Note: the PDK is modified. The flow below ran on IHP SG13G2 with a modified .lib file, in which the cells' delays, pin capacitances and power were randomly rescaled. The results are therefore not those of the original IHP SG13G2. The other PDK files (.lef, .gds, wire RC) are unchanged.

File: config.mk
export PLATFORM = ihp-sg13g2
export DESIGN_NAME = hbwif_rx_word_aligner
export DESIGN_NICKNAME = d
export VERILOG_FILES = /design/src/rtl/hbwif_align_pkg.sv /design/src/rtl/hbwif_comma_finder.sv /design/src/rtl/hbwif_rx_word_aligner.sv
export SDC_FILE = /design/constraint.sdc
export NUM_CORES = 1
export LEC_CHECK = 0
export BUFFER_PORTS_ARGS = -buffer_cell sg13g2_buf_2
export CAP_MARGIN = 20
export CORE_UTILIZATION = 46
export CTS_BUF_LIST = sg13g2_buf_2
export DETAILED_ROUTE_END_ITERATION = 7
export LIB_FILES = /design/modified/sg13g2_stdcell_typ_1p20V_25C.lib
export SLEW_MARGIN = 20
export SYNTH_ARGS = -nofsm -noshare
export SYNTH_HDL_FRONTEND = slang
export SYNTH_HIERARCHICAL = 1
export SYNTH_SLANG_ARGS = --single-unit
File: constraint.sdc
create_clock -name io_clkd -period 2.9 [get_ports io_clkd]
set_input_delay 0.145 -clock io_clkd [delete_from_list [all_inputs] [get_ports io_clkd]]
set_output_delay 0.145 -clock io_clkd [all_outputs]
set_load 0.01 [all_outputs]
File: src/rtl/hbwif_align_pkg.sv
// Shared types and constants for the hbwif receive word aligner.
package hbwif_align_pkg;

   typedef enum logic [1:0] {
      SEARCH = 2'd0,
      VERIFY = 2'd1,
      LOCKED = 2'd2
   } align_state_e;

   localparam int DEF_WIDTH = 16;
   localparam int OFFSET_W  = $clog2(DEF_WIDTH);
   localparam logic [DEF_WIDTH-1:0] DEF_COMMA = 16'h5A3C;

endpackage

File: src/rtl/hbwif_comma_finder.sv
// Parallel comma search over every bit offset of a two-word window.
// Candidate k starts k bits into the window (MSB = earliest bit); the
// lowest matching offset wins.
module hbwif_comma_finder
   import hbwif_align_pkg::*;
#(
   parameter int WIDTH = DEF_WIDTH,
   parameter logic [WIDTH-1:0] COMMA = DEF_COMMA
) (
   input  logic [2*WIDTH-1:0]         win,
   output logic [WIDTH-1:0]           match,
   output logic                       any_hit,
   output logic [$clog2(WIDTH)-1:0]   hit_idx
);

   localparam int OW = $clog2(WIDTH);

   for (genvar k = 0; k < WIDTH; k++) begin : g_cand
      assign match[k] = (win[2*WIDTH-1-k -: WIDTH] == COMMA);
   end

   assign any_hit = |match;

   // Priority encoder: scan from the top so the lowest hit is written last.
   always_comb begin
      hit_idx = '0;
      for (int k = WIDTH-1; k >= 0; k--) begin
         if (match[k]) hit_idx = OW'(k);
      end
   end

endmodule

File: src/rtl/hbwif_rx_word_aligner.sv
// Receive word aligner: finds the comma boundary in the deserialized
// stream, locks after LOCK_COUNT consecutive hits at one offset and then
// emits aligned words one cycle after the window completes.
// Optional counter-pattern checker: define HBWIF_ALIGN_CHECK_EN.
//
//   state  | meaning
//   SEARCH | scanning all offsets for a comma
//   VERIFY | offset latched, counting consecutive commas at that offset
//   LOCKED | boundary fixed, aligned words flow out with io_data_valid
module hbwif_rx_word_aligner
   import hbwif_align_pkg::*;
#(
   parameter int WIDTH = DEF_WIDTH,
   parameter logic [WIDTH-1:0] COMMA = DEF_COMMA,
   parameter int LOCK_COUNT = 4,
   parameter int UNLOCK_COUNT = 4
) (
   input  logic                       io_clkd,
   input  logic                       io_reset_n,
   input  logic [WIDTH-1:0]           io_rx_in,
   input  logic                       io_realign,
   output logic [WIDTH-1:0]           io_data_out,
   output logic                       io_data_valid,
   output logic                       io_locked,
   output logic [$clog2(WIDTH)-1:0]   io_offset,
   output logic [15:0]                io_err_count
);

   localparam int OW = $clog2(WIDTH);

   align_state_e        state, state_nxt;
   logic [WIDTH-1:0]    prev;
   logic [2*WIDTH-1:0]  win;
   logic [WIDTH-1:0]    match;
   logic                any_hit;
   logic [OW-1:0]       hit_idx;
   logic [OW-1:0]       offset_nxt;
   logic [3:0]          hits_left, hits_left_nxt;
   logic [WIDTH-1:0]    cand;
   logic                sel_hit;
   logic                chk_drop;

   assign win = {prev, io_rx_in};

   hbwif_comma_finder #(
      .WIDTH (WIDTH),
      .COMMA (COMMA)
   ) u_finder (
      .win     (win),
      .match   (match),
      .any_hit (any_hit),
      .hit_idx (hit_idx)
   );

   assign sel_hit = match[io_offset];

   // Select the window slice at the latched offset.
   always_comb begin
      cand = '0;
      for (int k = 0; k < WIDTH; k++) begin
         if (io_offset == OW'(k)) cand = win[2*WIDTH-1-k -: WIDTH];
      end
   end

`ifdef HBWIF_ALIGN_CHECK_EN
   logic [WIDTH-1:0] exp_word;
   logic             seeded;
   logic [15:0]      err_cnt;
   logic [3:0]       miss_left;
   logic             chk_active;
   logic             chk_mismatch;

   // Only words that are actually emitted get checked.
   assign chk_active   = (state == LOCKED) && !io_realign;
   assign chk_mismatch = chk_active && seeded && (cand != exp_word);
   assign chk_drop     = chk_mismatch && (miss_left == 4'd1);

   // Counter-pattern checker; expected value always re-seeds from the received word.
   always_ff @(posedge io_clkd) begin
      if (!io_reset_n) begin
         exp_word  <= '0;
         seeded    <= 1'b0;
         err_cnt   <= '0;
         miss_left <= '0;
      end else if (chk_active) begin
         exp_word <= cand + WIDTH'(1);
         if (!seeded) begin
            seeded    <= 1'b1;
            miss_left <= 4'(UNLOCK_COUNT);
         end else if (chk_mismatch) begin
            if (err_cnt != 16'hFFFF) err_cnt <= err_cnt + 16'd1;
            miss_left <= miss_left - 4'd1;
            if (chk_drop) seeded <= 1'b0;
         end else begin
            miss_left <= 4'(UNLOCK_COUNT);
         end
      end else begin
         seeded <= 1'b0;
      end
   end

   assign io_err_count = err_cnt;
`else
   assign chk_drop     = 1'b0;
   assign io_err_count = '0;
`endif

   // Next-state, hit countdown and offset capture.
   always_comb begin
      state_nxt     = state;
      hits_left_nxt = hits_left;
      offset_nxt    = io_offset;
      if (io_realign || chk_drop) begin
         state_nxt     = SEARCH;
         hits_left_nxt = '0;
      end else begin
         case (state)
            SEARCH: begin
               if (any_hit) begin
                  offset_nxt = hit_idx;
                  if (LOCK_COUNT <= 1) begin
                     state_nxt     = LOCKED;
                     hits_left_nxt = '0;
                  end else begin
                     state_nxt     = VERIFY;
                     hits_left_nxt = 4'(LOCK_COUNT - 1);
                  end
               end
            end
            VERIFY: begin
               if (sel_hit) begin
                  if (hits_left <= 4'd1) begin
                     state_nxt     = LOCKED;
                     hits_left_nxt = '0;
                  end else begin
                     hits_left_nxt = hits_left - 4'd1;
                  end
               end else begin
                  state_nxt     = SEARCH;
                  hits_left_nxt = '0;
               end
            end
            LOCKED: state_nxt = LOCKED;
            default: begin
               state_nxt     = SEARCH;
               hits_left_nxt = '0;
            end
         endcase
      end
   end

   // State register; io_locked tracks the state it is moving into.
   always_ff @(posedge io_clkd) begin
      if (!io_reset_n) begin
         state     <= SEARCH;
         hits_left <= '0;
         io_offset <= '0;
         io_locked <= 1'b0;
      end else begin
         state     <= state_nxt;
         hits_left <= hits_left_nxt;
         io_offset <= offset_nxt;
         io_locked <= (state_nxt == LOCKED);
      end
   end

   // Previous-word register and aligned output; data holds when not emitting.
   always_ff @(posedge io_clkd) begin
      if (!io_reset_n) begin
         prev          <= '0;
         io_data_out   <= '0;
         io_data_valid <= 1'b0;
      end else begin
         prev <= io_rx_in;
         if (state == LOCKED && state_nxt == LOCKED) begin
            io_data_out   <= cand;
            io_data_valid <= 1'b1;
         end else begin
            io_data_valid <= 1'b0;
         end
      end
   end

endmodule

File: ihp-sg13g2_excerpts/config.mk
# Some lines of ihp-sg13g2/config.mk
# A value set with ?= is a default, which the design's own settings replace.
export DONT_USE_CELLS += \
sg13g2_lgcp_1 \
sg13g2_sighold \
sg13g2_slgcp_1 \
sg13g2_dfrbp_2
export IO_PLACER_V ?= Metal2
export IO_PLACER_H ?= Metal3
export MIN_ROUTING_LAYER    ?= Metal2
export MAX_ROUTING_LAYER    ?= Metal5
File: ihp-sg13g2_excerpts/tech.lef
# Some lines of ihp-sg13g2/lef/sg13g2_tech.lef
LAYER Metal1
  TYPE ROUTING ;
  DIRECTION HORIZONTAL ;
  PITCH 0.42 ;
  WIDTH 0.16 ;
END Metal1
LAYER Metal2
  TYPE ROUTING ;
  DIRECTION VERTICAL ;
  PITCH 0.48 ;
  WIDTH 0.20 ;
END Metal2
LAYER Metal3
  TYPE ROUTING ;
  DIRECTION HORIZONTAL ;
  PITCH 0.42 ;
  WIDTH 0.20 ;
END Metal3
LAYER Metal4
  TYPE ROUTING ;
  DIRECTION VERTICAL ;
  PITCH 0.48 ;
  WIDTH 0.20 ;
END Metal4
LAYER Metal5
  TYPE ROUTING ;
  DIRECTION HORIZONTAL ;
  PITCH 0.42 ;
  WIDTH 0.20 ;
END Metal5
# Some lines of ihp-sg13g2/lef/sg13g2_stdcell.lef
SITE CoreSite
  CLASS CORE ;
  SIZE 0.48 BY 3.78 ;
END CoreSite
File: ihp-sg13g2_excerpts/setRC.tcl
# Some lines of ihp-sg13g2/setRC.tcl
# kohm/um and pF/um, for estimates until the routed wires are extracted.
set_layer_rc -layer Metal2 -resistance 2.53519E-03 -capacitance 1.69121E-04
set_layer_rc -layer Metal3 -resistance 1.54329E-03 -capacitance 1.82832E-04
set_layer_rc -layer Metal4 -resistance 6.31424E-04 -capacitance 1.66454E-04
set_layer_rc -layer Metal5 -resistance 6.84051E-04 -capacitance 8.57431E-05
set_wire_rc -signal -resistance 2.07259E-03 -capacitance 1.73072E-04
set_wire_rc -clock -resistance 2.48603E-03 -capacitance 1.44812E-04
File: ihp-sg13g2_excerpts/modified/cells.lib
/* modified .lib: these are not the original PDK's values */
/* Excerpt of the modified library that the flow read. It holds, for a selection of cell families,
   the type with the most total area after synthesis (run 1). It also covers part of the worst setup
   path after layout (run 1). Delay tables are given for some arcs of that path, cut to the rows and
   columns near its slews and loads. Of an arc's conditions, only those that set its delay on the
   path are kept. The other tables are samples, cut to their first index points. Other cells,
   attributes and tables are omitted. */
/* /design/modified/sg13g2_stdcell_typ_1p20V_25C.lib (modified) */
library (sg13g2_stdcell_typ_1p20V_25C) {
  delay_model : table_lookup;
  capacitive_load_unit (1,pf);
  leakage_power_unit : "1pW";
  time_unit : "1ns";
  voltage_unit : "1V";
  nom_voltage : 1.2;
  power_lut_template (POWER_7x7ds1) {
    variable_1 : input_transition_time;
    variable_2 : total_output_net_capacitance;
  }
  lu_table_template (TIMING_DELAY_7x7ds1) {
    variable_1 : input_net_transition;
    variable_2 : total_output_net_capacitance;
  }
  power_lut_template (passive_POWER_7x1ds1) {
    variable_1 : input_transition_time;
  }
  cell (sg13g2_a21oi_1) {
    area : 9.072;
    cell_leakage_power : 127.069;
    pin (Y) {
      direction : "output";
      function : "!((A1*A2)+B1)";
      timing () {
        related_pin : "A1";
        timing_sense : negative_unate;
        timing_type : combinational;
        cell_rise (TIMING_DELAY_7x7ds1) {
          index_1 ("0.0186, 0.0966, 0.174");
          index_2 ("0.001, 0.0234");
          values ( \
            "0.0422192, 0.160833", \
            "0.065383, 0.190046", \
            "0.0780629, 0.214607" \
          );
        }
      }
    }
    pin (A1) {
      direction : "input";
      capacitance : 0.0030742;
    }
    pin (A2) {
      direction : "input";
      capacitance : 0.00311048;
    }
    pin (B1) {
      direction : "input";
      capacitance : 0.00293586;
    }
  }
  cell (sg13g2_and2_1) {
    area : 9.072;
    cell_leakage_power : 189.902;
    pin (X) {
      direction : "output";
      function : "(A*B)";
      timing () {
        related_pin : "B";
        timing_sense : positive_unate;
        timing_type : combinational;
        cell_rise (TIMING_DELAY_7x7ds1) {
          index_1 ("0.0186, 0.0966, 0.174, 0.3294, 0.6408");
          index_2 ("0.001, 0.0234");
          values ( \
            "0.0864546, 0.170443", \
            "0.124174, 0.209125", \
            "0.149889, 0.236302", \
            "0.186982, 0.276474", \
            "0.237772, 0.336703" \
          );
        }
      }
    }
    pin (A) {
      direction : "input";
      capacitance : 0.00312735;
    }
    pin (B) {
      direction : "input";
      capacitance : 0.00311943;
    }
  }
  cell (sg13g2_buf_1) {
    area : 7.2576;
    cell_leakage_power : 143.412;
    pin (X) {
      direction : "output";
      function : "A";
    }
    pin (A) {
      direction : "input";
      capacitance : 0.00224076;
    }
  }
  cell (sg13g2_buf_2) {
    area : 9.072;
    pin (X) {
      direction : "output";
      function : "A";
      timing () {
        related_pin : "A";
        timing_sense : positive_unate;
        timing_type : combinational;
        cell_rise (TIMING_DELAY_7x7ds1) {
          index_1 ("0.0966, 0.174, 0.3294");
          index_2 ("0.001, 0.0468, 0.078");
          values ( \
            "0.128107, 0.225671, 0.285563", \
            "0.161294, 0.260888, 0.320872", \
            "0.209325, 0.314712, 0.37372" \
          );
        }
      }
    }
    pin (A) {
      direction : "input";
      capacitance : 0.00259307;
    }
  }
  cell (sg13g2_dfrbpq_1) {
    area : 48.9888;
    cell_leakage_power : 745.353;
    pin (Q) {
      direction : "output";
      function : "IQ";
      timing () {
        related_pin : "CLK";
        timing_sense : non_unate;
        timing_type : rising_edge;
        cell_fall (TIMING_DELAY_7x7ds1) {
          index_1 ("0.0966, 0.174");
          index_2 ("0.0234, 0.039, 0.0648");
          values ( \
            "0.301161, 0.343556, 0.413215", \
            "0.331971, 0.374319, 0.443957" \
          );
        }
      }
    }
    pin (CLK) {
      direction : "input";
      capacitance : 0.00326822;
      internal_power () {
        rise_power (passive_POWER_7x1ds1) {
          index_1 ("0.0186, 0.0966");
          values ( \
            "0.00916884, 0.00884821" \
          );
        }
      }
    }
    pin (D) {
      direction : "input";
      capacitance : 0.00167515;
    }
    pin (RESET_B) {
      direction : "input";
      capacitance : 0.00600226;
    }
    ff (IQ,IQN) {
      clear : "RESET_B'";
      clocked_on : "CLK";
      next_state : "D";
    }
  }
  cell (sg13g2_inv_1) {
    area : 5.4432;
    cell_leakage_power : 69.3035;
    pin (Y) {
      direction : "output";
      function : "!(A)";
      timing () {
        related_pin : "A";
        timing_sense : negative_unate;
        timing_type : combinational;
        cell_rise (TIMING_DELAY_7x7ds1) {
          index_1 ("0.0186, 0.0966, 0.174");
          index_2 ("0.001, 0.0234, 0.039");
          values ( \
            "0.0185082, 0.0764072, 0.115323", \
            "0.0358501, 0.114641, 0.155108", \
            "0.0445134, 0.144927, 0.190113" \
          );
        }
      }
    }
    pin (A) {
      direction : "input";
      capacitance : 0.00263805;
    }
  }
  cell (sg13g2_mux2_1) {
    area : 18.144;
    cell_leakage_power : 266.046;
    pin (X) {
      direction : "output";
      function : "(!S*A0)+(S*A1)";
      timing () {
        related_pin : "A0";
        timing_sense : positive_unate;
        timing_type : combinational;
        cell_rise (TIMING_DELAY_7x7ds1) {
          index_1 ("0.0186, 0.0966, 0.174");
          index_2 ("0.001, 0.0234, 0.039");
          values ( \
            "0.119754, 0.2268, 0.294086", \
            "0.173586, 0.281136, 0.348568", \
            "0.210218, 0.319122, 0.386771" \
          );
        }
      }
      internal_power () {
        related_pin : "S";
        rise_power (POWER_7x7ds1) {
          index_1 ("0.0186, 0.0966, 0.174");
          index_2 ("0.001, 0.0234");
          values ( \
            "0.00998445, 0.0104031", \
            "0.00988397, 0.0102814", \
            "0.00984965, 0.0101692" \
          );
        }
      }
    }
    pin (A0) {
      direction : "input";
      capacitance : 0.00269713;
    }
    pin (A1) {
      direction : "input";
      capacitance : 0.00279807;
    }
    pin (S) {
      direction : "input";
      capacitance : 0.0048988;
    }
  }
  cell (sg13g2_nand2_1) {
    area : 7.2576;
    pin (Y) {
      direction : "output";
      function : "!(A*B)";
      timing () {
        related_pin : "B";
        timing_sense : negative_unate;
        timing_type : combinational;
        cell_fall (TIMING_DELAY_7x7ds1) {
          index_1 ("0.0186, 0.0966");
          index_2 ("0.001, 0.0234, 0.039");
          values ( \
            "0.0508383, 0.185854, 0.278196", \
            "0.0865569, 0.239337, 0.332816" \
          );
        }
      }
    }
    pin (A) {
      direction : "input";
      capacitance : 0.00331882;
    }
    pin (B) {
      direction : "input";
      capacitance : 0.00342484;
    }
  }
  cell (sg13g2_nand3_1) {
    area : 9.072;
    cell_leakage_power : 177.857;
    pin (Y) {
      direction : "output";
      function : "!(A*B*C)";
      internal_power () {
        related_pin : "C";
        rise_power (POWER_7x7ds1) {
          index_1 ("0.0186, 0.0966, 0.174");
          index_2 ("0.001, 0.0234");
          values ( \
            "0.00132717, 0.0013339", \
            "0.00120736, 0.00127369", \
            "0.00124116, 0.00124186" \
          );
        }
      }
    }
    pin (A) {
      direction : "input";
      capacitance : 0.00331174;
    }
    pin (B) {
      direction : "input";
      capacitance : 0.00346091;
    }
    pin (C) {
      direction : "input";
      capacitance : 0.00342605;
    }
  }
  cell (sg13g2_nor3_2) {
    area : 16.3296;
    pin (Y) {
      direction : "output";
      function : "!(A+B+C)";
      timing () {
        related_pin : "B";
        timing_sense : negative_unate;
        timing_type : combinational;
        cell_rise (TIMING_DELAY_7x7ds1) {
          index_1 ("0.0966, 0.174");
          index_2 ("0.001, 0.0468");
          values ( \
            "0.136543, 0.456687", \
            "0.158822, 0.496753" \
          );
        }
      }
    }
    pin (A) {
      direction : "input";
      capacitance : 0.00668124;
    }
    pin (B) {
      direction : "input";
      capacitance : 0.00667209;
    }
    pin (C) {
      direction : "input";
      capacitance : 0.00646335;
    }
  }
  cell (sg13g2_nor4_2) {
    area : 21.7728;
    cell_leakage_power : 205.521;
    pin (Y) {
      direction : "output";
      function : "!(A+B+C+D)";
    }
    pin (A) {
      direction : "input";
      capacitance : 0.0066803;
    }
    pin (B) {
      direction : "input";
      capacitance : 0.00663191;
    }
    pin (C) {
      direction : "input";
      capacitance : 0.00657959;
    }
    pin (D) {
      direction : "input";
      capacitance : 0.00641941;
    }
  }
  cell (sg13g2_o21ai_1) {
    area : 9.072;
    cell_leakage_power : 172.23;
    pin (Y) {
      direction : "output";
      function : "!((A1+A2)*B1)";
      timing () {
        related_pin : "B1";
        timing_sense : negative_unate;
        timing_type : combinational;
        when : "(!A1 * A2)";
        cell_rise (TIMING_DELAY_7x7ds1) {
          index_1 ("0.0186, 0.0966");
          index_2 ("0.001, 0.0234");
          values ( \
            "0.0280461, 0.111133", \
            "0.0534914, 0.157564" \
          );
        }
      }
    }
    pin (A1) {
      direction : "input";
      capacitance : 0.00384357;
    }
    pin (A2) {
      direction : "input";
      capacitance : 0.00380828;
    }
    pin (B1) {
      direction : "input";
      capacitance : 0.00365898;
    }
  }
  cell (sg13g2_or2_1) {
    area : 9.072;
    cell_leakage_power : 126.385;
    pin (X) {
      direction : "output";
      function : "(A+B)";
      timing () {
        related_pin : "B";
        timing_sense : positive_unate;
        timing_type : combinational;
        cell_fall (TIMING_DELAY_7x7ds1) {
          index_1 ("0.0966, 0.174");
          index_2 ("0.001, 0.0234, 0.039");
          values ( \
            "0.181685, 0.282776, 0.338495", \
            "0.216593, 0.320018, 0.376096" \
          );
        }
      }
    }
    pin (A) {
      direction : "input";
      capacitance : 0.00232062;
    }
    pin (B) {
      direction : "input";
      capacitance : 0.00215929;
    }
  }
  cell (sg13g2_tiehi) {
    area : 7.2576;
    cell_leakage_power : 75.4859;
    pin (L_HI) {
      direction : "output";
      function : "1";
    }
  }
}
The following results are with the modified .lib, not the original.
**The excerpt's cells in the synthesized netlist (run 1)**

Cells by type:

| cell | number | area (µm²) |
|---|---|---|
| dfrbpq_1 | 43 | 2106.5 |
| mux2_1 | 41 | 743.9 |
| nand3_1 | 62 | 562.5 |
| o21ai_1 | 54 | 489.9 |
| and2_1 | 46 | 417.3 |
| a21oi_1 | 44 | 399.2 |
| nor4_2 | 16 | 348.4 |
| nand2_1 | 44 | 319.3 |
| buf_1 | 36 | 261.3 |
| buf_2 | 23 | 208.7 |
| inv_1 | 27 | 147.0 |
| or2_1 | 8 | 72.6 |
| nor3_2 | 3 | 49.0 |
| tiehi | 1 | 7.3 |
| types not in the excerpt (26) | 281 | 3393.6 |
| total | 729 | 9526.3 |

**Worst setup path after layout (run 1), arc by arc**

Extracted parasitics: loads include the wires, and delays are computed at the effective capacitance, not at the whole load.

- Kind: reg-to-reg
- Clock arrival at the launching flip-flop: 0.4295 ns

Arcs:

| cell | timing arc | edges | wire delay to the input (ns) | input slew (ns) | fanout | load capacitance (pF) | cell delay (ns) | output arrival (ns) |
|---|---|---|---|---|---|---|---|---|
| dfrbpq_1 | CLK -> Q | rise -> fall | 0.0000 | 0.1603 | 7 | 0.0323 | 0.3502 | 0.7798 |
| buf_1 | A -> X | fall -> fall | 0.0003 | 0.1274 | 6 | 0.0298 | 0.2259 | 1.0059 |
| or2_1 | B -> X | fall -> fall | 0.0002 | 0.1354 | 1 | 0.0035 | 0.2107 | 1.2168 |
| nor4_1 | D -> Y | fall -> rise | 0.0000 | 0.0490 | 2 | 0.0110 | 0.3085 | 1.5253 |
| and2_1 | B -> X | rise -> rise | 0.0002 | 0.3663 | 2 | 0.0118 | 0.2368 | 1.7623 |
| nor4_1 | C -> Y | rise -> fall | 0.0001 | 0.0799 | 1 | 0.0050 | 0.0987 | 1.8611 |
| nand4_1 | D -> Y | fall -> rise | 0.0001 | 0.0803 | 3 | 0.0169 | 0.1642 | 2.0254 |
| nand2b_1 | B -> Y | rise -> fall | 0.0002 | 0.1410 | 2 | 0.0111 | 0.1764 | 2.2020 |
| nor3_2 | B -> Y | fall -> rise | 0.0000 | 0.1282 | 5 | 0.0196 | 0.2785 | 2.4806 |
| buf_2 | A -> X | rise -> rise | 0.0001 | 0.2433 | 4 | 0.0179 | 0.2203 | 2.7011 |
| nand2_1 | B -> Y | rise -> fall | 0.0001 | 0.0736 | 1 | 0.0042 | 0.0973 | 2.7985 |
| o21ai_1 | B1 -> Y | fall -> rise | 0.0000 | 0.0692 | 1 | 0.0036 | 0.0558 | 2.8543 |
| and2_1 | B -> X | rise -> rise | 0.0000 | 0.0876 | 1 | 0.0030 | 0.1275 | 2.9818 |

- Arrival time: 2.9819 ns
- Data required time: 3.1605 ns
- Setup slack: 0.1786 ns

The following results are with the modified .lib, not the original.
==> results.sh, run 1 <==
export IMPL_nFillCells=1237
export IMPL_grt_pass1_wl_um=40410
export IMPL_ys_warnings_count=4
export IMPL_syn_inst=729
export IMPL_drt_iter0_markers=691
export IMPL_core_area_um2=20070
export IMPL_drive_above_1_share=0.1240
export IMPL_worst_pin_slew_ps=741.1
export IMPL_drv_fanout=0
export IMPL_r2r_start="prev[5]$_SDFF_PN0_"
export IMPL_antenna_found_initial=0
export IMPL_via_per_inst=7.081
export IMPL_p_sw_uw=282.2
export IMPL_grt_max_degree=9
export IMPL_drt_total_wl_um=26490
export IMPL_clock_fmax_ghz=0.3675
export IMPL_relSlewSlack=0.7044
export IMPL_tritoncts="built"
export IMPL_rsz0062_at_grt="false"
export IMPL_syn_avg_cell_area_um2=13.07
export IMPL_cellPowerDensity_nw_per_um2=102.0
export IMPL_antenna_cells=0
export IMPL_crit_path_start_kind="register"
export IMPL_ir_drop_v=0.002019
export IMPL_cts_made_buffers=9
export IMPL_first_global_vias=5881
export IMPL_hold_ws_ps=39.13
export IMPL_wire_per_inst_um=30.69
export IMPL_die_w_um=178.9
export IMPL_startpoint="prev[5]$_SDFF_PN0_"
export IMPL_power_frac_seq=0.641
export IMPL_ys_types=40
export IMPL_arrival_ps=2980
export IMPL_reg2reg_depth=12
export IMPL_hp_class="in -> reg"
export IMPL_fp_row_count=37
export IMPL_syn_cell_area_um2=9527
export IMPL_finalSetupTns_ps=0
export IMPL_period_needed_ps=2721
export IMPL_final_setup_worst_slack_ps=178.6
export IMPL_hpwlAfterDp_um=20910
export IMPL_setup_viol=0
export IMPL_r2r_setup_slack_ps=180
export IMPL_finalHoldViolCount=0
export IMPL_final_setup_skew_ps=55.30
export IMPL_path_max_fanout=7
export IMPL_crit_type="reg -> reg"
export IMPL_drc=0
export IMPL_synth_main_ff_cell="dfrbpq_1"
export IMPL_required_ps=3160
export IMPL_via_count=6111
export IMPL_htree_levels=3
export IMPL_ant_nets=0
export IMPL_power_share_combinational=0.147
export IMPL_io_pins=57
export IMPL_tapcell_inserted=0
export IMPL_grt_overflow=0
export IMPL_cts_sinks=43
export IMPL_status="complete, no violations"
export IMPL_sw_frac_of_total=0.2682
export IMPL_globalplace_congestion=0.5561
export IMPL_worstSetupEndpointType="register"
export IMPL_clkPwrFrac=0.212
export IMPL_clock_latency_ps=430
export IMPL_p_int_uw=769.1
export IMPL_dp_slack_ps=224.8
export IMPL_nNetsFinal=879
export IMPL_start_util=0.4746
export IMPL_cap_violations=0
export IMPL_first_pass_iters=5
export IMPL_die_y_um=178.9
export IMPL_drv_slew=0
export IMPL_cts_root_buffer="buf_2"
export IMPL_synth_seq_cells=43
export IMPL_fin_crit_sh=0.9384
export IMPL_synth_seq_area_share=0.2211
export IMPL_grt_usage=0.1109
export IMPL_fp_dieArea_um2=32010
export IMPL_setup_worst_path_end="io_offset[3]$_SDFFE_PN0P_"
export IMPL_cts_clk_slew_worst_paths_ps=160
export IMPL_syn_to_final_growth_pct=8.246
export IMPL_cts_buffer_depth=2
export IMPL_cellLeakagePower_uw=0.8419
export IMPL_io_buffers=40
export IMPL_r2r_end="io_offset[3]$_SDFFE_PN0P_"
[power by group through the flow]
stage / combinational (uW) / clock, uW / sequential, uW
2_1_floorplan: 95.2 / 0 / 689
3_3_place_gp: 140 / 0 / 693
3_5_place_dp: 141 / 0 / 693
4_1_cts: 146 / 232 / 673
5_1_grt: 168 / 255 / 674
6_report: 155 / 223 / 674
[critical path, stage by stage, from the launching register on]
cell      delay [ps]
dfrbpq_1         350
buf_1            230
or2_1            210
nor4_1           310
and2_1           240
nor4_1           100
nand4_1          160
nand2b_1         180
nor3_2           280
buf_2            220
nand2_1          100
o21ai_1           60
and2_1           130
[per-stage QoR]
stage | total power [uW] | instances | utilization | instance area (um^2)
floorplan | 784.6 | 786 | - | 9941
global placement | 832.7 | 835 | 0.4977 | 9990
detailed placement | 834.2 | 835 | 0.4977 | 9990
CTS | 1051 | 856 | 0.5088 | 10210
global route | 1097 | 863 | 0.5138 | 10310
finish | 1052 | 863 | 0.5138 | 10310
[cells in the mapped netlist, types with 3 or more instances]
| cell type | number | area (um^2) |
|---|---|---|
| o21ai_1 | 54 | 489.9 |
| buf_8 | 9 | 212.3 |
| dfrbpq_1 | 43 | 2107 |
| nand2b_1 | 31 | 281.2 |
| nor4_1 | 17 | 185.1 |
| buf_16 | 3 | 136.1 |
| nor3_1 | 18 | 163.3 |
| buf_2 | 23 | 208.7 |
| and2_1 | 46 | 417.3 |
| nand2b_2 | 9 | 130.6 |
| nor2b_1 | 30 | 272.2 |
| and4_1 | 9 | 130.6 |
| mux4_1 | 4 | 152.4 |
| inv_1 | 27 | 147.0 |
| nand4_1 | 15 | 163.3 |
| nand2_1 | 44 | 319.3 |
| nor4_2 | 16 | 348.4 |
| a22oi_1 | 29 | 314.6 |
| and3_1 | 4 | 50.80 |
| a21oi_1 | 44 | 399.2 |
| buf_4 | 16 | 232.2 |
| nor2_1 | 29 | 210.5 |
| nor3_2 | 3 | 48.99 |
| and4_2 | 3 | 48.99 |
| mux2_1 | 41 | 743.9 |
| a21o_1 | 15 | 190.5 |
| nand3b_1 | 13 | 165.1 |
| a221oi_1 | 10 | 145.2 |
| buf_1 | 36 | 261.3 |
| nand3_1 | 62 | 562.5 |
| nor2_2 | 3 | 32.66 |
| nor2b_2 | 5 | 63.50 |
| or2_1 | 8 | 72.58 |
[cell usage in the layout, fill, tap and decap left out, types with 2 or more instances in the layout]
| cell type | instances |
|---|---|
| o21ai_1 | 54 |
| buf_1 | 85 |
| or4_1 | 2 |
| mux4_1 | 4 |
| buf_2 | 60 |
| a22oi_1 | 29 |
| and4_1 | 9 |
| nor2b_1 | 30 |
| and2_1 | 46 |
| nand2b_1 | 31 |
| nor3_2 | 3 |
| nor2_1 | 29 |
| and3_1 | 4 |
| a21o_1 | 15 |
| nor3_1 | 18 |
| nand3b_1 | 13 |
| nor4_2 | 16 |
| nand2_1 | 44 |
| nand3_1 | 62 |
| nor2b_2 | 5 |
| nand2b_2 | 9 |
| or2_1 | 8 |
| nor2_2 | 3 |
| nand4_1 | 15 |
| tielo | 16 |
| inv_1 | 32 |
| nor4_1 | 17 |
| mux2_2 | 2 |
| inv_2 | 2 |
| dlygate4sd3_1 | 12 |
| tiehi | 43 |
| and4_2 | 3 |
| dfrbpq_1 | 43 |
| mux2_1 | 41 |
| a221oi_1 | 10 |
| a21oi_1 | 44 |
[how the worst min path moves through the flow]
stage | to | startpoint | depth (start not counted)
after floorplan | prev[1]$_SDFF_PN0_ | io_rx_in[1] | 1
after global placement | hits_left[3]$_SDFFE_PP0P_ | hits_left[3]$_SDFFE_PP0P_ | 2
after detailed placement | prev[0]$_SDFF_PN0_ | io_rx_in[0] | 2
after CTS | prev[4]$_SDFF_PN0_ | io_rx_in[4] | 2
after global routing | prev[11]$_SDFF_PN0_ | io_reset_n | 2
final | prev[11]$_SDFF_PN0_ | io_reset_n | 2
[final cells by class]
cell class	count	area (um^2)	share of cell area
timing repair buffer	150	1314	0.1274
tie	59	428.2	0.04152
sequential	43	2107	0.2043
clock buffer	9	81.65	0.007917
multi-input combinational	568	6194	0.6006
inverter	29	161.5	0.01566
clock inverter	5	27.22	0.002639
[flip-flops by register name, indices dropped and copies added (netlist names)]
name,count
io_data_out,16
prev,16
hits_left,4
io_offset,4
io_data_valid,1
io_locked,1
state,1
[repair_timing]
item | in CTS | in global routing
endpoints found under the hold margin | 7 | 4
hold buffers | 7 | 5
setup endpoints to repair | 0 | 4
setup buffers | 0 | 2
gates resized for setup | 0 | 1
[per-layer routing]
metal / vias up / part of all wire / routed length [um] / global-route usage
Metal5: - / 0.0072 / 190 / 0
Metal4: 29 / 0.10 / 2637 / 0.008864
Metal3: 479 / 0.46 / 12290 / 0.1846
Metal2: 2782 / 0.43 / 11370 / 0.2582
Metal1: 2821 / - / - / -
[logic make-up (layout without fill, tap and decap cells)]
logic type | Yosys count | count (layout) | synth area share
AO/OA/AOI/OAI | 152 | 152 | 0.1616
buffers and inverters | 116 | 193 | 0.1272
flip-flops | 43 | 43 | 0.2211
multiplexers | 47 | 47 | 0.09828
other | 2 | 59 | 0.001524
AND/OR/NAND/NOR | 369 | 369 | 0.3903
(Power assumes the default switching activity.)
==> inputs of run 2 (changes only) <==
- GPL_ROUTABILITY_DRIVEN: not set -> 1
- RECOVER_POWER: not set -> 25
- clock period: 2.9 -> 3.5 ns (I/O delays scaled with it)
The following results are with the modified .lib, not the original.
==> run 2 against run 1 <==
  * Flip-flop and latch count is the same
  * Maximum frequency fell by 8.0%
  * Sequential power fell by 17%
  * Worst setup slack better by 360 ps
  * Routed wire length up 1.6%
  * Combinational power shrank 19%
  * Cell count down 1.2%
  * Design area shrank 1.7%
==> results.sh, run 2 (synthesized netlist as in run 1, its figures left out) <==
export IMPL_worst_pin_slew_ps=863.6
export IMPL_cp_slowest_cell="nor3_2"
export IMPL_path_max_fanout=8
export IMPL_finalHoldViolCount=0
export IMPL_antenna_found_initial=0
export IMPL_cts_sinks=43
export IMPL_fp_dieArea_um2=32010
export IMPL_tapcell_inserted=0
export IMPL_core_area_um2=20070
export IMPL_start_util=0.4746
export IMPL_top_regs="io_data_out (16), prev (16)"
export IMPL_drt_iter0_markers=716
export IMPL_final_area_um2=10130
export IMPL_final_common_cell="buf_1"
export IMPL_die_w_um=178.9
export IMPL_cts_clk_slew_worst_paths_ps=140
export IMPL_dr_wl_metal4_um=2817
export IMPL_path_cells="buf_1 -> nand2_1 -> nor3_1 -> and4_2 -> nor4_1 -> nand4_1 -> nand2b_1 -> nor3_2 -> nand2_1 -> o21ai_1 -> and2_1"
export IMPL_final_setup_skew_ps=32.91
export IMPL_crit_path_start_kind="register"
export IMPL_required_ps=3770
export IMPL_clock_latency_ps=430
export IMPL_grt_pass1_wl_um=41390
export IMPL_fin_crit_sh=0.8449
export IMPL_critPathBufInv=1
export IMPL_via_per_inst=7.168
export IMPL_drive_above_1_share=0.09261
export IMPL_ant_nets=0
export IMPL_hold_path_startpoint="io_rx_in[4]"
export IMPL_clock_fmax_ghz=0.3382
export IMPL_drc=0
export IMPL_cts_root_buffer="buf_2"
export IMPL_relSlewSlack=0.6556
export IMPL_crit_type="reg -> reg"
export IMPL_period_needed_ps=2957
export IMPL_hpwlAfterDp_um=21380
export IMPL_arrival_ps=3230
export IMPL_die_y_um=178.9
export IMPL_via_count=6114
export IMPL_drv_fanout=0
export IMPL_drt_total_wl_um=26910
export IMPL_hp_class="in -> reg"
export IMPL_io_buffers=40
export IMPL_grt_max_degree=9
export IMPL_cpLargestDelayFamily="simple AND/OR/NAND/NOR gates"
export IMPL_globalplace_congestion=0.5810
export IMPL_max_stage_delay_ps=390
export IMPL_setup_viol=0
export IMPL_layout_common_cells="buf_1 (107), nand3_1 (62), o21ai_1 (54)"
export IMPL_drt_metal2_wl_um=11430
export IMPL_fp_row_count=37
export IMPL_first_pass_iters=5
export IMPL_finalSetupTns_ps=0
export IMPL_ir_drop_v=0.001324
export IMPL_startpoint="prev[3]$_SDFF_PN0_"
export IMPL_wl_metal3_um=12420
export IMPL_rsz0062_at_grt="false"
export IMPL_wire_per_inst_um=31.55
export IMPL_first_global_vias=5901
export IMPL_placed_cell_area_um2=9923
export IMPL_htree_levels=3
export IMPL_nNetsFinal=869
export IMPL_cellPowerDensity_nw_per_um2=85.80
export IMPL_grt_overflow=0
export IMPL_crit_top_cell="nand2_1"
export IMPL_tritoncts="built"
export IMPL_io_pins=57
export IMPL_grt_usage=0.1134
export IMPL_cts_resized=0
export IMPL_syn_to_final_growth_pct=6.360
export IMPL_antenna_cells=0
export IMPL_drv_slew=0
export IMPL_cts_buffer_depth=2
export IMPL_cap_violations=0
export IMPL_cellLeakagePower_uw=0.8488
export IMPL_worstSetupEndpointType="register"
export IMPL_cts_made_buffers=9
export IMPL_status="complete, no violations"
export IMPL_r2r_start="prev[3]$_SDFF_PN0_"
[run 2: cell types whose count changed in the layout (fill, tap and decap cells not counted)]
cell | before | now
buf_1 | 85 | 107
dlygate4sd3_1 | 12 | 8
buf_4 | 1 | 0
buf_8 | 1 | 0
buf_2 | 60 | 34
[run 2: timing repair]
action,CTS,global route
endpoints found under the hold margin,9,1
hold buffers,7,1
setup buffers,0,0
[run 2: area by class of cell]
type / instances / area, um^2
repair buffers: 140 / 1134
fillers: 1241 / 9939
clock inverters: 5 / 27.22
clock buffers: 9 / 81.65
flip-flops and latches: 43 / 2107
inverters: 29 / 161.5
multi-input cells: 568 / 6194
tie cells: 59 / 428.2
[run 2: metrics by stage]
stage | hold WS, ps | total power (uW) | util | worst slack (ps) | std cells
CTS | 16.13 | 875.6 | 0.5055 | 631.5 | 852
floorplan | 283.0 | 650.1 | - | 1283 | 786
global placement | 350.8 | 689.6 | 0.4944 | 850.1 | 831
finish | 65.11 | 869.4 | 0.5048 | 543.0 | 853
detailed placement | 377.8 | 691.1 | 0.4944 | 709.0 | 831
global route | 9.763 | 907.6 | 0.5048 | 341.9 | 853
[run 2: power breakdown]
part           switching [uW]  internal, uW  total, uW
clock network             139          45.1        185
registers                11.0           548        559
logic                    84.0          41.8        126
total                     234           635        869
[run 2: path summary, 6_finish.rpt]
check,end,slack [ps],depth (start not counted)
setup reg to reg,io_offset[2]$_SDFFE_PN0P_,540,11
hold / removal,prev[4]$_SDFF_PN0_,70,2
setup / recovery,io_offset[2]$_SDFFE_PN0P_,540,11
hold reg to reg,hits_left[3]$_SDFFE_PP0P_,410,2
[run 2: routing by layer]
layer | track usage | vias to the layer above | part of all wire
Metal5 | 0 | - | 0.0092
Metal4 | 0.007880 | 43 | 0.10
Metal3 | 0.1844 | 481 | 0.46
Metal2 | 0.2709 | 2787 | 0.42
Metal1 | - | 2803 | -
==> inputs of run 3 (changes only) <==
- ABC_AREA: not set -> 1
- clock period: 3.5 -> 3.1 ns (I/O delays scaled with it)
The following results are with the modified .lib, not the original.
==> run 3 against run 2 <==
  * Routed wire length fell by 16%
  * Register-to-register slack improved by 50 ps
  * Power rose by 11%
  * Synthesized area fell by 9.9%
  * Hold slack got worse by 20 ps
  * Flip-flop and latch count did not move
  * Sequential share of layout area rose by 1.9 points
==> results.sh, run 3 <==
export IMPL_status="complete, no violations"
export IMPL_drive_above_1_share=0.1272
export IMPL_holdBufCountCts=3
export IMPL_ys_warnings_count=4
export IMPL_hold_path_startpoint="io_reset_n"
export IMPL_synth_seq_cells=43
export IMPL_via_count=5816
export IMPL_first_pass_iters=5
export IMPL_drt_total_wl_um=22560
export IMPL_fin_crit_sh=0.8184
export IMPL_syn_to_final_growth_pct=8.092
export IMPL_fp_dieArea_um2=29460
export IMPL_path_max_fanout=8
export IMPL_layout_common_cells="nand2_1 (131), inv_1 (126), a22oi_1 (103)"
export IMPL_clock_latency_ps=400
export IMPL_cts_root_buffer="buf_2"
export IMPL_hp_class="in -> reg"
export IMPL_synth_main_ff_cell="dfrbpq_1"
export IMPL_tritoncts="built"
export IMPL_drt_iter0_markers=755
export IMPL_nFillCells=1190
export IMPL_yosys_top_cells_count="nand2_1 (131), inv_1 (121), a22oi_1 (103)"
export IMPL_final_setup_skew_ps=43.94
export IMPL_rsz0062_at_grt="false"
export IMPL_globalplace_congestion=0.5869
export IMPL_grt_pass1_wl_um=35470
export IMPL_relSlewSlack=0.7673
export IMPL_io_buffers=40
export IMPL_via_per_inst=6.434
export IMPL_r2r_start="prev[2]$_SDFF_PN0_"
export IMPL_dr_max_layer_used="Metal5"
export IMPL_htree_levels=3
export IMPL_holdPathStages=5
export IMPL_cellLeakagePower_uw=0.7390
export IMPL_antenna_cells=0
export IMPL_final_setup_worst_slack_ps=563.0
export IMPL_antenna_found_initial=0
export IMPL_synthTopCellsByArea="dfrbpq_1 (25%), a22oi_1 (13%), nand2_1 (11%)"
export IMPL_synth_seq_area_share=0.2454
export IMPL_first_global_vias=5481
export IMPL_top_regs="io_data_out (16), prev (16)"
export IMPL_min_to="io_data_out[1]$_SDFFE_PN0P_"
export IMPL_cts_setup_buffers=0
export IMPL_cts_clk_slew_worst_paths_ps=130
export IMPL_drt_metal2_wl_um=9773
export IMPL_cts_resized=0
export IMPL_startpoint="io_rx_in[6]"
export IMPL_dp_cells=882
export IMPL_hpwlAfterDp_um=17350
export IMPL_dr_wl_metal4_um=2302
export IMPL_yosysTopAreaCell="dfrbpq_1"
export IMPL_crit_top_cell="nand2_1"
export IMPL_worst_pin_slew_ps=583.6
export IMPL_grt_overflow=0
export IMPL_multiInputGateArea_um2=4852
export IMPL_regArea_um2=2107
export IMPL_drv_slew=0
export IMPL_cap_violations=0
export IMPL_grt_max_degree=9
export IMPL_setup_viol=0
export IMPL_syn_cell_area_um2=8588
export IMPL_reg2reg_depth=13
export IMPL_r2r_end="io_offset[1]$_SDFFE_PN0P_"
export IMPL_tapcell_inserted=0
export IMPL_ys_types=32
export IMPL_die_y_um=171.6
export IMPL_wire_per_inst_um=24.96
export IMPL_period_needed_ps=2537
export IMPL_nNetsFinal=920
export IMPL_fp_row_count=35
export IMPL_r2r_setup_slack_ps=590
export IMPL_ir_drop_v=0.002565
export IMPL_grt_usage=0.1032
export IMPL_synth_top_cell_area_share=0.2454
export IMPL_crit_type="in -> reg"
export IMPL_final_util=0.5147
export IMPL_syn_avg_cell_area_um2=11.01
export IMPL_drv_fanout=0
export IMPL_clock_fmax_ghz=0.3942
export IMPL_cts_made_buffers=9
export IMPL_cp_slowest_cell="dlygate4sd3_1"
export IMPL_synthMostInstantiatedCell="nand2_1"
export IMPL_dp_slack_ps=701.8
export IMPL_arrival_ps=2790
export IMPL_cts_buffer_depth=2
export IMPL_layoutNonFillerInstCount=904
export IMPL_start_util=0.4762
export IMPL_wl_metal3_um=10170
export IMPL_finalSetupTns_ps=0
export IMPL_ant_nets=0
export IMPL_drc=0
export IMPL_die_w_um=171.6
export IMPL_required_ps=3350
export IMPL_crit_path_start_kind="input port"
export IMPL_final_common_cell="nand2_1"
export IMPL_finalHoldViolCount=0
export IMPL_worstSetupEndpointType="register"
export IMPL_cts_sinks=43
export IMPL_io_pins=57
export IMPL_syn_inst=780
export IMPL_core_area_um2=18040
export IMPL_path_cells="dlygate4sd3_1 -> buf_2 -> buf_1 -> nor2_1 -> and2_1 -> nand2_1 -> nor2_2 -> a21oi_1 -> nand2_2 -> nor2_2 -> nand2_1 -> nand2_1 -> nor3_2 -> buf_1 -> o21ai_1 -> a21oi_1"
export IMPL_cellPowerDensity_nw_per_um2=104.4
export IMPL_max_stage_delay_ps=500
[run 3: cell types whose count changed after synthesis, moves of 27 or more]
cell      previous run  this run
inv_1               27       121
nand2_1             44       131
a22oi_1             29       103
o21ai_1             54        11
mux2_1              41         0
nor2_2               3        34
and2_1              46        16
nor2_1              29        57
nand2b_1            31         4
[run 3: power by group]
part           switching (uW)  internal [uW]
Clock                     158           51.1
Sequential               10.6            619
Combinational             100           30.7
[run 3: cells by family after synthesis]
kind of cell | count (synthesis) | synth area share
buffers and inverters | 203 | 0.1881
flip-flops | 43 | 0.2454
AND/OR/NAND/NOR | 346 | 0.3431
other | 2 | 0.001691
XOR/XNOR | 1 | 0.001691
AO/OA/AOI/OAI | 185 | 0.2200
[run 3: area by class of cell]
type                            count  area share
Clock inverter                      5    0.002932
Tie cell                           59     0.04613
Inverter                          134     0.08307
Multi-Input combinational cell    532      0.5227
Sequential cell                    43      0.2269
Clock buffer                        9    0.008796
Timing Repair Buffer              122      0.1095
[run 3: worst max-delay path by stage]
stage | slack [ps] | end | cells past startpoint
2_1_floorplan | 1190 | state[0]$_SDFF_PN0_ | 13
3_3_place_gp | 760 | io_offset[2]$_SDFFE_PN0P_ | 15
3_5_place_dp | 700 | io_offset[1]$_SDFFE_PN0P_ | 13
4_1_cts | 660 | io_offset[1]$_SDFFE_PN0P_ | 13
5_1_grt | 360 | io_offset[1]$_SDFFE_PN0P_ | 15
6_report | 560 | io_offset[1]$_SDFFE_PN0P_ | 16
[run 3: metrics by stage]
| stage | hold slack [ps] | instance area, um^2 | power, uW |
|---|---|---|---|
| after detailed placement | 352.9 | 9057 | 767.2 |
| after CTS | 3.147 | 9215 | 974.7 |
| after global routing | 12.17 | 9282 | 1016 |
| after global placement | 353.3 | 9057 | 765.4 |
| after floorplan | 251.9 | 9001 | 720.3 |
| final | 44.91 | 9282 | 969.2 |
[run 3: worst max-delay path, delay by kind of cell]
kind / cells / cell delay, ps
compound gates: 3 / 260
simple gates: 9 / 1210
buf+inv: 4 / 1170
[run 3: routing by layer]
layer   GRT usage  up-vias
Metal5  0.0004882        -
Metal3     0.1689      460
Metal4   0.005078       52
Metal2     0.2467     2555
Metal1          -     2749
